## src/rtl/aes_round_ctrl.sv

```systemverilog
// Round sequencer for the AES-128 encryption datapath.
// Drives one-hot stage strobes, requests round keys and handshakes with the
// MixColumns unit. Outputs decode from registered state; ark_en alone also
// depends on key_valid.
//
// state   | meaning
// --------+-----------------------------------------------------------
// S_IDLE  | waiting for start
// S_LOAD  | latch plaintext and key, clear round counter
// S_ARK   | AddRoundKey, stalls until key_valid
// S_SUB   | SubBytes, request key for the new round
// S_SHIFT | ShiftRows, final round bypasses MixColumns
// S_MIX   | MixColumns enable held until mix_done, bounded by timeout
// S_DONE  | one-cycle completion pulse
// S_ERR   | MixColumns timed out; waits for a fresh start
module aes_round_ctrl #(
  parameter int NR          = 10,
  parameter int ROUND_W     = 4,
  parameter int MIX_TIMEOUT = 8
) (
  input  logic               clk,
  input  logic               reset,
  input  logic               start,
  input  logic               key_valid,
  input  logic               mix_done,
  output logic               load_en,
  output logic               sub_en,
  output logic               shift_en,
  output logic               mix_en,
  output logic               ark_en,
  output logic               key_req,
  output logic [ROUND_W-1:0] round_num,
  output logic               busy,
  output logic               done,
  output logic               err
);

  localparam int CNT_W = (MIX_TIMEOUT > 2) ? $clog2(MIX_TIMEOUT) : 1;
  localparam logic [ROUND_W-1:0] LAST_ROUND = ROUND_W'(NR);
  localparam logic [CNT_W-1:0]   MIX_LAST   = CNT_W'(MIX_TIMEOUT - 1);

  typedef enum logic [2:0] {
    S_IDLE, S_LOAD, S_ARK, S_SUB, S_SHIFT, S_MIX, S_DONE, S_ERR
  } state_t;

  state_t             state, state_nxt;
  logic [ROUND_W-1:0] round_nxt;
  logic [CNT_W-1:0]   mix_cnt, mix_cnt_nxt;

  // State, round counter and MixColumns wait counter; reset abandons any block in flight.
  always_ff @(posedge clk) begin
    if (!reset) begin
      state     <= S_IDLE;
      round_num <= '0;
      mix_cnt   <= '0;
    end else begin
      state     <= state_nxt;
      round_num <= round_nxt;
      mix_cnt   <= mix_cnt_nxt;
    end
  end

  // Next-state, counter updates and stage strobes decoded from the current state.
  always_comb begin
    state_nxt   = state;
    round_nxt   = round_num;
    mix_cnt_nxt = mix_cnt;
    load_en     = 1'b0;
    sub_en      = 1'b0;
    shift_en    = 1'b0;
    mix_en      = 1'b0;
    ark_en      = 1'b0;
    key_req     = 1'b0;
    done        = 1'b0;
    err         = 1'b0;
    busy        = (state != S_IDLE) && (state != S_ERR);

    case (state)
      S_IDLE: begin
        if (start) state_nxt = S_LOAD;
      end
      S_LOAD: begin
        load_en     = 1'b1;
        round_nxt   = '0;
        mix_cnt_nxt = '0;
        state_nxt   = S_ARK;
      end
      S_ARK: begin
        ark_en = key_valid;
        if (key_valid) begin
          if (round_num == LAST_ROUND) begin
            state_nxt = S_DONE;
          end else begin
            round_nxt = round_num + ROUND_W'(1);
            state_nxt = S_SUB;
          end
        end
      end
      S_SUB: begin
        sub_en    = 1'b1;
        key_req   = 1'b1;
        state_nxt = S_SHIFT;
      end
      S_SHIFT: begin
        shift_en  = 1'b1;
        state_nxt = (round_num == LAST_ROUND) ? S_ARK : S_MIX;
      end
      S_MIX: begin
        mix_en = 1'b1;
        if (mix_done) begin
          mix_cnt_nxt = '0;
          state_nxt   = S_ARK;
        end else if (mix_cnt == MIX_LAST) begin
          mix_cnt_nxt = '0;
          state_nxt   = S_ERR;
        end else begin
          mix_cnt_nxt = mix_cnt + CNT_W'(1);
        end
      end
      S_DONE: begin
        done      = 1'b1;
        state_nxt = S_IDLE;
      end
      S_ERR: begin
        err = 1'b1;
        if (start) state_nxt = S_LOAD;
      end
      default: begin
        state_nxt = S_IDLE;
      end
    endcase
  end

endmodule
```

## config.mk

```make
export PLATFORM = ihp-sg13g2
export DESIGN_NAME = aes_round_ctrl
export DESIGN_NICKNAME = d
export VERILOG_FILES = /design/src/rtl/aes_round_ctrl.sv
export SDC_FILE = /design/constraint.sdc
export NUM_CORES = 1
export LEC_CHECK = 0
export ABC_CLOCK_PERIOD_IN_PS = 1200
export BUFFER_PORTS_ARGS = -buffer_cell sg13g2_buf_2
export CAP_MARGIN = 20
export CORE_AREA = 20 20 83 86
export CTS_BUF_LIST = sg13g2_buf_8
export CTS_CLUSTER_SIZE = 5
export DETAILED_ROUTE_END_ITERATION = 7
export DIE_AREA = 0 0 103 106
export PLACE_DENSITY_LB_ADDON = 0.1
export SYNTH_ARGS = -nofsm -noshare
export SYNTH_HDL_FRONTEND = slang
export SYNTH_SLANG_ARGS = --single-unit
```

## constraint.sdc

```tcl
create_clock -name clk -period 1.2 [get_ports clk]
set_clock_uncertainty 0.1 [all_clocks]
set_input_delay 0 -clock clk [delete_from_list [all_inputs] [get_ports clk]]
set_output_delay 0 -clock clk [all_outputs]
set_load 0.05 [all_outputs]
```

* Yosys cells after proc, flatten, opt, wreduce, memory -nomap -nowiden
Index checks and enable logic that the tools add are counted.
Operators by class: add/subtract/negate cells 2, multipliers 0, div/mod/pow operators 0, $lt $le $gt $ge 0, equality and inequality tests 14, shifts and indexed selects 0, mux-type cells 20, bitwise operators 0, reduce and logical (&&, ||, !) cells 8
Operators by type and width (count):
- two-way mux 3 bit | 8
- one-hot mux 3 bit (7 select lines) | 1
- == test 3 bit, second input constant | 5
- two-way mux 4 bit | 2
- one-hot mux 4 bit (2 select lines) | 1
- two-way mux 1 bit | 7
- == test 3 x 2 -> 1 bit, second input constant | 2
- != test 3 bit, second input constant | 2
- one-hot mux 3 bit (2 select lines) | 1
- AND reduction 3 bit | 2
- adder 4 x 1 -> 4 bit, second input constant | 1
- == test 4 bit, second input constant | 1
- != test 2 bit, second input constant | 2
- nonzero test 2 bit | 2
- adder 3 x 1 -> 3 bit, second input constant | 1
- == test 3 x 1 -> 1 bit, second input constant | 1
- zero test 3 bit | 1
- nonzero test 3 bit | 1
- != test 2 x 1 -> 1 bit, second input constant | 1
- OR reduction 2 bit | 1
- logical AND 1 bit | 1
Storage, ports and cells: register bits after elaboration 10, bits in latches 0, RAM bits 0, ROM bits 0, input port bits 5, output and inout bits 13, word-level logic and storage cells 47, memories 0

* Depth between registers and ports, before layout
Gate-level depths: netlist (run 1).
depth in word-level cells 4, gate-level depth with buffers 6, gate-level depth less buffers 5

* Worst setup path after synthesis (run 1)
OpenSTA, ideal clock, no wires.
path kind register -> register, start point register state[1], end point register round_num[2], setup time 0.132 ns, data arrival time 0.973 ns, data required time 0.968 ns, slack -0.005 ns, cell stages (with the launch flop) 7, path buffers 1, clock period less this slack 1.205 ns, path through dfrbpq_1 -> buf_8 -> nand2_2 -> nor3_2 -> a21oi_2 -> o21ai_1 -> o21ai_1
On the way: word-level cells in the longest chain between the ends 3, elaborated cells between the ends (all ways) 7, classes of those cells eq/ne: 4; mux: 1; reduce/logical: 2
RTL lines:
- from (decl) | line 46 | state_t state, state_nxt;
- from (signal assigned) | line 57 | state <= state_nxt;
- == test 3 x 2 -> 1 bit or == test 3 x 1 -> 1 bit (tied branches) | line 78 | case (state)
- != test 2 bit (no line) or nonzero test 2 bit (tied branches)
- AND reduction 3 bit (no line)
- to (signal assigned) | line 58 | round_num <= round_nxt;
- to (decl) | line 32 | output logic [ROUND_W-1:0] round_num,
Several ways; a longest one is shown, not always the timed one. A chain may end at the register's enable or synchronous reset.

* Final worst setup path (run 1)
start point register state[0], end point register state[1]
On the way: word-level cells in the longest chain between the ends 4, elaborated cells between the ends (all ways) 14, classes of those cells eq/ne: 10; mux: 1; reduce/logical: 3
RTL lines (line):
- == test 3 bit or zero test 3 bit (tied branches) | 78
- OR reduction 2 bit (no line)
- != test 2 x 1 -> 1 bit (no line)
- AND reduction 3 bit (no line)
Several ways; a longest one is shown, not always the timed one.

==> flow_metrics.env, run 1 <==
export IMPL_status="complete, no violations"
export IMPL_finalCritPeriodShare_pct=93.2
export IMPL_cpMaxStageDelayCell="dfrbpq_1"
export IMPL_drive_gt1_share_pct=22.7
export IMPL_fp_dieH_um=106
export IMPL_synth_most_common_cell="o21ai_1"
export IMPL_startpoint="state[0]$_SDFFE_PN0P_"
export IMPL_grt_start_max_net_pins=9
export IMPL_ys_types=23
export IMPL_nNetsFinal=138
export IMPL_synth_top_cells_by_area="dfrbpq_1, o21ai_1, a21oi_1"
export IMPL_timing_rr_start="state[0]$_SDFFE_PN0P_"
export IMPL_clk_latency_ns=0.13
export IMPL_first_global_vias=705
export IMPL_max_freq_mhz=895
export IMPL_synth_cells=95
export IMPL_syn_avg_cell_area_sq_um=13.6
export IMPL_cp_num_buf_inv=1
export IMPL_path_cells="buf_1 -> nand3_1 -> o21ai_1 -> or4_1 -> o21ai_1"
export IMPL_period_minus_slack_ns=1.12
export IMPL_die_area_sq_um=10900
export IMPL_reg2reg_to="state[1]$_SDFFE_PN0P_"
export IMPL_yosysWarnings=1
export IMPL_crit_cells=5
export IMPL_cts_path_max_buffers=2
export IMPL_cpMostUsedCell="o21ai_1"
export IMPL_path_class="reg -> reg"
export IMPL_first_pass_iters=3
export IMPL_wire_per_inst_um=19.2
export IMPL_p_per_area_nw_per_um2=945
export IMPL_yosys_area_top_type="dfrbpq_1"
export IMPL_crit_end="state[1]$_SDFFE_PN0P_"
export IMPL_clkSinkCount=10
export IMPL_syn2layout_area_growth_pct=24.2
export IMPL_path_delay_family="simple AND/OR/NAND/NOR gates"
export IMPL_vias=698
export IMPL_path_clk_slew_ns=0.03
export IMPL_die_x_um=103
export IMPL_tightest_slew_ns=0.262
export IMPL_final_max_slew_viol_count=0
export IMPL_synth_top_area_share_pct=37.9
export IMPL_end_kind="register"
export IMPL_cts_root_buffer="buf_8"
export IMPL_cts_tree="built"
export IMPL_syn_cell_area_sq_um=1290
export IMPL_viasPerCell=5.29
export IMPL_r2r_slack_ns=0.08
export IMPL_r2r_cells=5
export IMPL_pin_count=18
export IMPL_portBuffers=17
export IMPL_drc=0
export IMPL_htree_levels=1
export IMPL_dp_hpwl_um=2070
export IMPL_critPathMaxStageDelay_ns=0.21
export IMPL_synth_common_cells="o21ai_1, a21oi_1, dfrbpq_1, nand2_1, inv_1"
export IMPL_gr_total_overflow=0
export IMPL_maxCapViolations=0
export IMPL_numCtsBuffers=3
export IMPL_rows=16
export IMPL_drt_total_wl_um=2530
export IMPL_diodes=0
export IMPL_critPathLaunchType="register"
export IMPL_drt_iter0_markers=43
export IMPL_grt_pass1_wl_um=4080
export IMPL_place_congestion=0.495
export IMPL_ys_flop_type="dfrbpq_1"
export IMPL_peakVddDrop_v=0.00389
export IMPL_grt_antenna_before_repair=0
export IMPL_final_setup_tns_ns=0
export IMPL_p_leak_nw=141
export IMPL_rsz0062_at_grt="false"
export IMPL_n_tap_cell=0
export IMPL_synth_seq_cells=10
export IMPL_timing_hold_violations_final=0
export IMPL_cp_arrival_ns=1.02
export IMPL_setup_violations=0
export IMPL_worstHoldPathType="in -> reg"
export IMPL_fp_coreArea_sq_um=3770
export IMPL_final_antenna_net_count=0
export IMPL_drv_fanout=0
export IMPL_worst_path_max_fanout=6
export IMPL_initial_core_util_pct=34.2
export IMPL_grt_util_all_layers_pct=3.45
export IMPL_required_ns=1.11
export IMPL_relSlewSlack_pct=89.6
export IMPL_synth_seq_area_share_pct=37.9
export IMPL_power_mw=1.52
-- metal layers --
metal | routed length, um | vias to the layer above | part of all wire (%) | global-route usage [%]
Metal2 | 1310 | 295 | 52 | 8.51
Metal4 | 18 | 0 | 0.71 | 0
Metal5 | 0 | - | 0 | 0
Metal3 | 1200 | 4 | 47 | 5.69
Metal1 | - | 399 | - | -
-- cells in the final DEF (no fill, tap or decap), types with 4 or more instances in the layout --
cell / count
nor2b_1: 4
a21oi_1: 12
inv_1: 8
nor2_1: 5
tiehi: 10
buf_2: 19
o21ai_1: 15
and2_1: 6
buf_1: 8
nand2_1: 9
dfrbpq_1: 9
nand3_1: 6
-- layout make-up --
| class | count | area (sq um) |
|---|---|---|
| sequential | 10 | 492 |
| multi-input combinational | 73 | 679 |
| clock inverter | 1 | 5.44 |
| timing repair buffer | 28 | 247 |
| fill | 251 | 2170 |
| inverter | 7 | 38.1 |
| tie | 10 | 72.6 |
| clock buffer | 3 | 70.8 |
-- through the flow --
| stage | util, % | worst slack [ns] | area [sq um] | hold slack [ns] | instances |
|---|---|---|---|---|---|
| after global placement | 39.6 | 0.0949 | 1500 | 0.0971 | 125 |
| final | 42.5 | 0.0821 | 1600 | 0.0483 | 132 |
| after global routing | 42.5 | 0.00348 | 1600 | 0.0789 | 132 |
| after CTS | 42.1 | 0.0658 | 1590 | 0.0488 | 130 |
| after floorplan | - | 0.00867 | 1360 | -0.0135 | 104 |
| after detailed placement | 39.6 | 0.0872 | 1500 | 0.102 | 125 |
-- tightest hold or removal path: cells and delay by family --
family / cells / cell delay, ns
buffers and inverters: 2 / 0.11
AND/OR/NAND/NOR: 2 / 0.08
AO/OA/AOI/OAI: 1 / 0.05
-- state kept, by name (all words and copies together) (netlist names) --
register / count
mix_cnt: 3
round_num: 4
state: 3
-- repair_timing --
item,4_1_cts,5_1_grt
setup buffers,0,2
hold endpoints to repair,3,0
endpoints found under the setup margin,0,3
hold buffers,1,0
gates resized for setup,0,0
-- worst min-delay path by stage --
stage	from	endpoint	slack, ns	cells after the start
after global routing	key_valid	round_num[1]$_SDFFE_PN0P_	0.08	5
after detailed placement	reset	mix_cnt[0]$_SDFFE_PN0P_	0.10	2
after global placement	reset	mix_cnt[1]$_SDFFE_PN0P_	0.1	2
after floorplan	reset	mix_cnt[0]$_SDFFE_PN0P_	-0.01	1
final	key_valid	round_num[1]$_SDFFE_PN0P_	0.05	5
after CTS	key_valid	round_num[1]$_SDFFE_PN0P_	0.05	5
-- power breakdown --
| part | switching, mW | total (mW) | internal (mW) |
|---|---|---|---|
| combinational | 0.446 | 0.662 | 0.216 |
| clock | 0.0891 | 0.276 | 0.186 |
| sequential | 0.0456 | 0.578 | 0.533 |
-- cells by family after synthesis --
| kind of cell | after synthesis | synth area share (%) |
|---|---|---|
| and+or+nand+nor | 44 | 31.5 |
| DFF | 10 | 37.9 |
| AOI/OAI and AO/OA | 29 | 21.1 |
| other | 1 | 0.562 |
| buffers and inverters | 11 | 8.99 |
No activity file was read; power rests on OpenSTA's default activity.
==> inputs of run 2 (changes only) <==
ABC_AREA = 1   (was default)
CELL_PAD_IN_SITES_DETAIL_PLACEMENT = 1   (was default)
CELL_PAD_IN_SITES_GLOBAL_PLACEMENT = 1   (was default)
==> run 2 against run 1 <==
  * Clock power down 2%
  * Synthesized cell count up 12%
  * Synthesized area down 2.8%
  * Largest power group unchanged
  * Sequential power down 2%
  * Sequential share of layout area up 0.15 points
  * Critical endpoint unchanged
==> flow_metrics.env, run 2 <==
export IMPL_required_ns=1.10
export IMPL_first_pass_iters=4
export IMPL_die_x_um=103
export IMPL_grt_pass1_wl_um=4950
export IMPL_cts_root_buffer="buf_8"
export IMPL_viasPerCell=5.28
export IMPL_largest_reg_flops=4
export IMPL_pin_count=18
export IMPL_final_setup_tns_ns=0
export IMPL_period_minus_slack_ns=1.10
export IMPL_path_clk_slew_ns=0.03
export IMPL_initial_core_util_pct=33.3
export IMPL_cts_path_max_buffers=2
export IMPL_htree_levels=1
export IMPL_setup_violations=0
export IMPL_ys_flop_type="dfrbpq_1"
export IMPL_grt_util_all_layers_pct=4.25
export IMPL_synth_top_area_share_pct=39.0
export IMPL_startpoint="state[2]$_SDFFE_PN0P_"
export IMPL_worst_path_max_fanout=7
export IMPL_nNetsFinal=148
export IMPL_drc=0
export IMPL_synth_seq_cells=10
export IMPL_drive_gt1_share_pct=24.8
export IMPL_relSlewSlack_pct=92.5
export IMPL_synth_top_cells_by_area="dfrbpq_1, nand2_1, nor2_1"
export IMPL_final_area_sq_um=1600
export IMPL_fp_dieH_um=106
export IMPL_wire_per_inst_um=21.1
export IMPL_syn_cell_area_sq_um=1260
export IMPL_synth_seq_area_share_pct=39.0
export IMPL_layout_setup_ws_ns=0.101
export IMPL_worstHoldPathType="in -> reg"
export IMPL_critPathLaunchType="register"
export IMPL_maxCapViolations=0
export IMPL_clk_latency_ns=0.13
export IMPL_layout_commonest_cell="nand2_1"
export IMPL_finalCritPeriodShare_pct=91.6
export IMPL_rows=16
export IMPL_hold_buffers=0
export IMPL_grt_antenna_before_repair=0
export IMPL_synth_most_common_cell="nand2_1"
export IMPL_n_tap_cell=0
export IMPL_place_congestion=0.479
export IMPL_diodes=0
export IMPL_timing_hold_violations_final=0
export IMPL_die_area_sq_um=10900
export IMPL_top_register="round_num"
export IMPL_synth_common_cells="nand2_1, inv_1, nor2_1, dfrbpq_1"
export IMPL_final_antenna_net_count=0
export IMPL_syn_avg_cell_area_sq_um=11.8
export IMPL_yosys_area_top_type="dfrbpq_1"
export IMPL_status="complete, no violations"
export IMPL_ys_types=19
export IMPL_timing_rr_start="state[2]$_SDFFE_PN0P_"
export IMPL_grt_start_max_net_pins=9
export IMPL_p_leak_nw=126
export IMPL_largestRegisters="round_num: 4 flops, mix_cnt: 3 flops, state: 3 flops"
export IMPL_crit_end="state[1]$_SDFFE_PN0P_"
export IMPL_portBuffers=17
export IMPL_p_per_area_nw_per_um2=881
export IMPL_gr_total_overflow=0
export IMPL_reg2reg_to="state[1]$_SDFFE_PN0P_"
export IMPL_cts_tree="built"
export IMPL_r2r_cells=8
export IMPL_cp_arrival_ns=1.00
export IMPL_yosysWarnings=1
export IMPL_clkSinkCount=10
export IMPL_fp_coreArea_sq_um=3770
export IMPL_fill_cells=306
export IMPL_layout_common_cells="nand2_1, buf_2, inv_1"
export IMPL_peakVddDrop_v=0.00891
export IMPL_numCtsBuffers=3
export IMPL_synth_cells=106
export IMPL_drv_fanout=0
export IMPL_vias=744
export IMPL_dpl_instance_area_sq_um=1500
export IMPL_final_max_slew_viol_count=0
export IMPL_dp_hpwl_um=2450
export IMPL_max_freq_mhz=910
export IMPL_r2r_slack_ns=0.10
export IMPL_path_class="reg -> reg"
export IMPL_rsz0062_at_grt="false"
export IMPL_tightest_slew_ns=0.187
export IMPL_pre_cts_slack_ns=0.0990
export IMPL_syn2layout_area_growth_pct=27.6
export IMPL_end_kind="register"
export IMPL_drt_iter0_markers=45
export IMPL_first_global_vias=762
export IMPL_drt_total_wl_um=2980
run 2: what timing repair did:
item	in CTS	in global routing
gates resized for setup	0	3
endpoints found under the setup margin	0	3
setup buffers	0	3
run 2: how the worst min path moves through the flow:
stage,start,end,slack [ns],cells after the start
5_1_grt,reset,round_num[2]$_SDFFE_PN0P_,0.009,3
6_report,reset,round_num[1]$_SDFFE_PN0P_,0.002,3
3_3_place_gp,reset,round_num[2]$_SDFFE_PN0P_,0.13,3
4_1_cts,reset,round_num[1]$_SDFFE_PN0P_,0.002,3
2_1_floorplan,reset,round_num[1]$_SDFFE_PN0P_,-0.01,2
3_5_place_dp,reset,round_num[1]$_SDFFE_PN0P_,0.14,3
run 2: per-stage QoR:
stage	hold WS, ns	cells	util [%]	total power [mW]
final	0.00154	141	42.5	1.41
after global routing	0.00864	141	42.5	1.50
after CTS	0.00150	138	41.7	1.41
after detailed placement	0.136	135	39.8	1.13
after global placement	0.125	135	39.8	1.13
after floorplan	-0.0141	115	-	0.965
run 2: area by class of cell:
class	instances	area [sq um]	area share [%]
clock buffers	3	70.8	4.42
inverters	21	140	8.72
multi-input cells	73	619	38.6
flip-flops and latches	10	494	30.8
tie cells	10	72.6	4.53
repair buffers	24	207	12.9
run 2: cells by family (layout without fill, tap and decap cells):
family	count (synthesis)	count (layout)	share of synthesized area [%]
compound gates	17	17	12.4
flops	10	10	39.0
other cells	1	10	0.578
simple gates	56	56	36.3
buf+inv	22	48	11.7
run 2: where the power goes:
group / total, mW / switching (mW) / internal, mW
registers: 0.567 / 0.0471 / 0.520
clock network: 0.271 / 0.0870 / 0.184
logic: 0.573 / 0.385 / 0.187
run 2: routing by layer:
layer   GRT usage, %  wire (um)  vias up
Metal1             -          -      396
Metal2          11.7       1600      346
Metal3          6.12       1370        2
Metal4             0          6        0
Metal5             0          0        -
run 2: critical path, cell delays in order (launching register included):
cell and delay [ns]:
dfrbpq_1 0.26, inv_8 0.05, nand3b_1 0.16, buf_2 0.15, nand2_1 0.04, nor2_1 0.04
nand3_1 0.05, nand2_1 0.06, nor2_1 0.06
==> inputs of run 3 (changes only) <==
ABC_CLOCK_PERIOD_IN_PS = 1150   (was 1200)
REMOVE_ABC_BUFFERS = 1   (was default)
clock period = 1.15 ns   (was 1.2 ns; I/O delays follow)
==> run 3 against run 2 <==
  * Hold slack improved by 0.013 ns
  * Sequential power increased by 4.9%
  * Combinational power rose by 2%
  * Critical path type unchanged
  * Critical endpoint is now state[0]$_SDFFE_PN0P_
  * Largest cell class unchanged
==> flow_metrics.env, run 3 (synthesis gave the netlist of run 2 again) <==
export IMPL_status="complete, no violations"
export IMPL_first_pass_iters=3
export IMPL_path_clk_slew_ns=0.03
export IMPL_cp_arrival_ns=0.94
export IMPL_r2r_slack_ns=0.11
export IMPL_critPathMaxStageDelay_ns=0.23
export IMPL_rsz0062_at_grt="false"
export IMPL_gr_total_overflow=0
export IMPL_peakVddDrop_v=0.00933
export IMPL_drc=0
export IMPL_fill_cells=302
export IMPL_grt_start_max_net_pins=9
export IMPL_cp_num_buf_inv=2
export IMPL_cts_tree="built"
export IMPL_layout_commonest_cell="nand2_1"
export IMPL_period_minus_slack_ns=1.04
export IMPL_required_ns=1.05
export IMPL_grt_antenna_before_repair=0
export IMPL_worstHoldPathType="in -> reg"
export IMPL_pin_count=18
export IMPL_largest_reg_flops=4
export IMPL_p_per_area_nw_per_um2=915
export IMPL_final_max_slew_viol_count=0
export IMPL_wl_metal3_um=1350
export IMPL_min_from="mix_done"
export IMPL_syn2layout_area_growth_pct=27.5
export IMPL_critPathLaunchType="register"
export IMPL_vias=704
export IMPL_cpMaxStageDelayCell="dfrbpq_2"
export IMPL_n_tap_cell=0
export IMPL_p_leak_nw=127
export IMPL_drv_fanout=0
export IMPL_place_inst=135
export IMPL_worst_path_max_fanout=7
export IMPL_path_cells="inv_8 -> nand3b_1 -> nor2_2 -> inv_2 -> nand2_2 -> nor2_2 -> nand2_1 -> nor2b_1"
export IMPL_top_register="round_num"
export IMPL_crit_end="state[0]$_SDFFE_PN0P_"
export IMPL_setup_violations=0
export IMPL_max_freq_mhz=958
export IMPL_reg2reg_to="state[0]$_SDFFE_PN0P_"
export IMPL_fin_cells=140
export IMPL_wl_metal4_um=4
export IMPL_path_delay_family="simple AND/OR/NAND/NOR gates"
export IMPL_power_mw=1.46
export IMPL_die_area_sq_um=10900
export IMPL_rows=16
export IMPL_end_kind="register"
export IMPL_path_class="reg -> reg"
export IMPL_cts_path_max_buffers=2
export IMPL_r2r_cells=8
export IMPL_place_congestion=0.487
export IMPL_cpMostUsedCell="nor2_2"
export IMPL_diodes=0
export IMPL_maxCapViolations=0
export IMPL_finalCritPeriodShare_pct=90.7
export IMPL_drive_gt1_share_pct=24.3
export IMPL_initial_core_util_pct=33.3
export IMPL_first_global_vias=748
export IMPL_startpoint="state[2]$_SDFFE_PN0P_"
export IMPL_timing_hold_violations_final=0
export IMPL_final_antenna_net_count=0
export IMPL_largestRegisters="round_num: 4 flops, mix_cnt: 3 flops, state: 3 flops"
export IMPL_wire_per_inst_um=20.1
export IMPL_grt_util_all_layers_pct=3.81
export IMPL_metal2Wirelength_um=1470
export IMPL_viasPerCell=5.03
export IMPL_clk_latency_ns=0.12
export IMPL_die_x_um=103
export IMPL_numCtsBuffers=3
export IMPL_cts_root_buffer="buf_8"
export IMPL_portBuffers=17
export IMPL_grt_pass1_wl_um=4480
export IMPL_drt_total_wl_um=2820
export IMPL_clkSinkCount=10
export IMPL_final_setup_tns_ns=0
export IMPL_relSlewSlack_pct=93.0
export IMPL_dp_hpwl_um=2350
export IMPL_timing_rr_start="state[2]$_SDFFE_PN0P_"
export IMPL_layout_common_cells="nand2_1, inv_1, buf_2"
export IMPL_fp_coreArea_sq_um=3770
export IMPL_htree_levels=1
export IMPL_fp_dieH_um=106
export IMPL_tightest_slew_ns=0.175
export IMPL_nNetsFinal=147
export IMPL_crit_cells=8
export IMPL_drt_iter0_markers=19
==> run 3: through the flow <==
step	cell area (sq um)	worst slack, ns	hold slack (ns)	utilization [%]
after floorplan	1310	-0.0817	-0.0141	-
after global placement	1500	0.0514	0.131	39.7
after detailed placement	1500	0.0522	0.131	39.7
after CTS	1580	0.0413	0.00737	42.0
after global routing	1600	0.00684	0.0251	42.4
final	1600	0.107	0.0141	42.4
==> run 3: routing by layer <==
layer	share of wire (%)	track usage, %
Metal3	48	6.58
Metal5	0	0
Metal4	0.14	0
Metal2	52	9.01
==> run 3: area by class of cell <==
type	instances	area (sq um)	share of cell area (%)
clock buffer	3	70.8	4.42
inverter	21	140	8.73
multi-input combinational	73	615	38.4
sequential	10	495	31.0
tie	10	72.6	4.54
timing repair buffer	23	207	12.9
==> run 3: how the worst min path moves through the flow <==
| stage | end | slack (ns) | depth (start not counted) |
|---|---|---|---|
| global placement | round_num[1]$_SDFFE_PN0P_ | 0.13 | 3 |
| floorplan | round_num[1]$_SDFFE_PN0P_ | -0.01 | 2 |
| finish | mix_cnt[1]$_SDFFE_PN0P_ | 0.01 | 4 |
| detailed placement | round_num[1]$_SDFFE_PN0P_ | 0.13 | 3 |
| CTS | mix_cnt[1]$_SDFFE_PN0P_ | 0.007 | 4 |
| global route | mix_cnt[1]$_SDFFE_PN0P_ | 0.03 | 4 |
==> run 3: tightest hold or removal path, delay by kind of cell <==
kind	cells	cell delay [ns]
AOI/OAI and AO/OA	1	0.06
buffers and inverters	1	0.06
and+or+nand+nor	2	0.09
==> run 3: repair_timing <==
action,in CTS,in global routing
setup buffers,0,1
hold endpoints to repair,2,0
endpoints found under the setup margin,0,5
hold buffers,1,0
resized for setup,0,4
==> run 3: report_power, final <==
part / internal [mW] / switching, mW
sequential: 0.545 / 0.0504
combinational: 0.195 / 0.388
clock: 0.192 / 0.0938
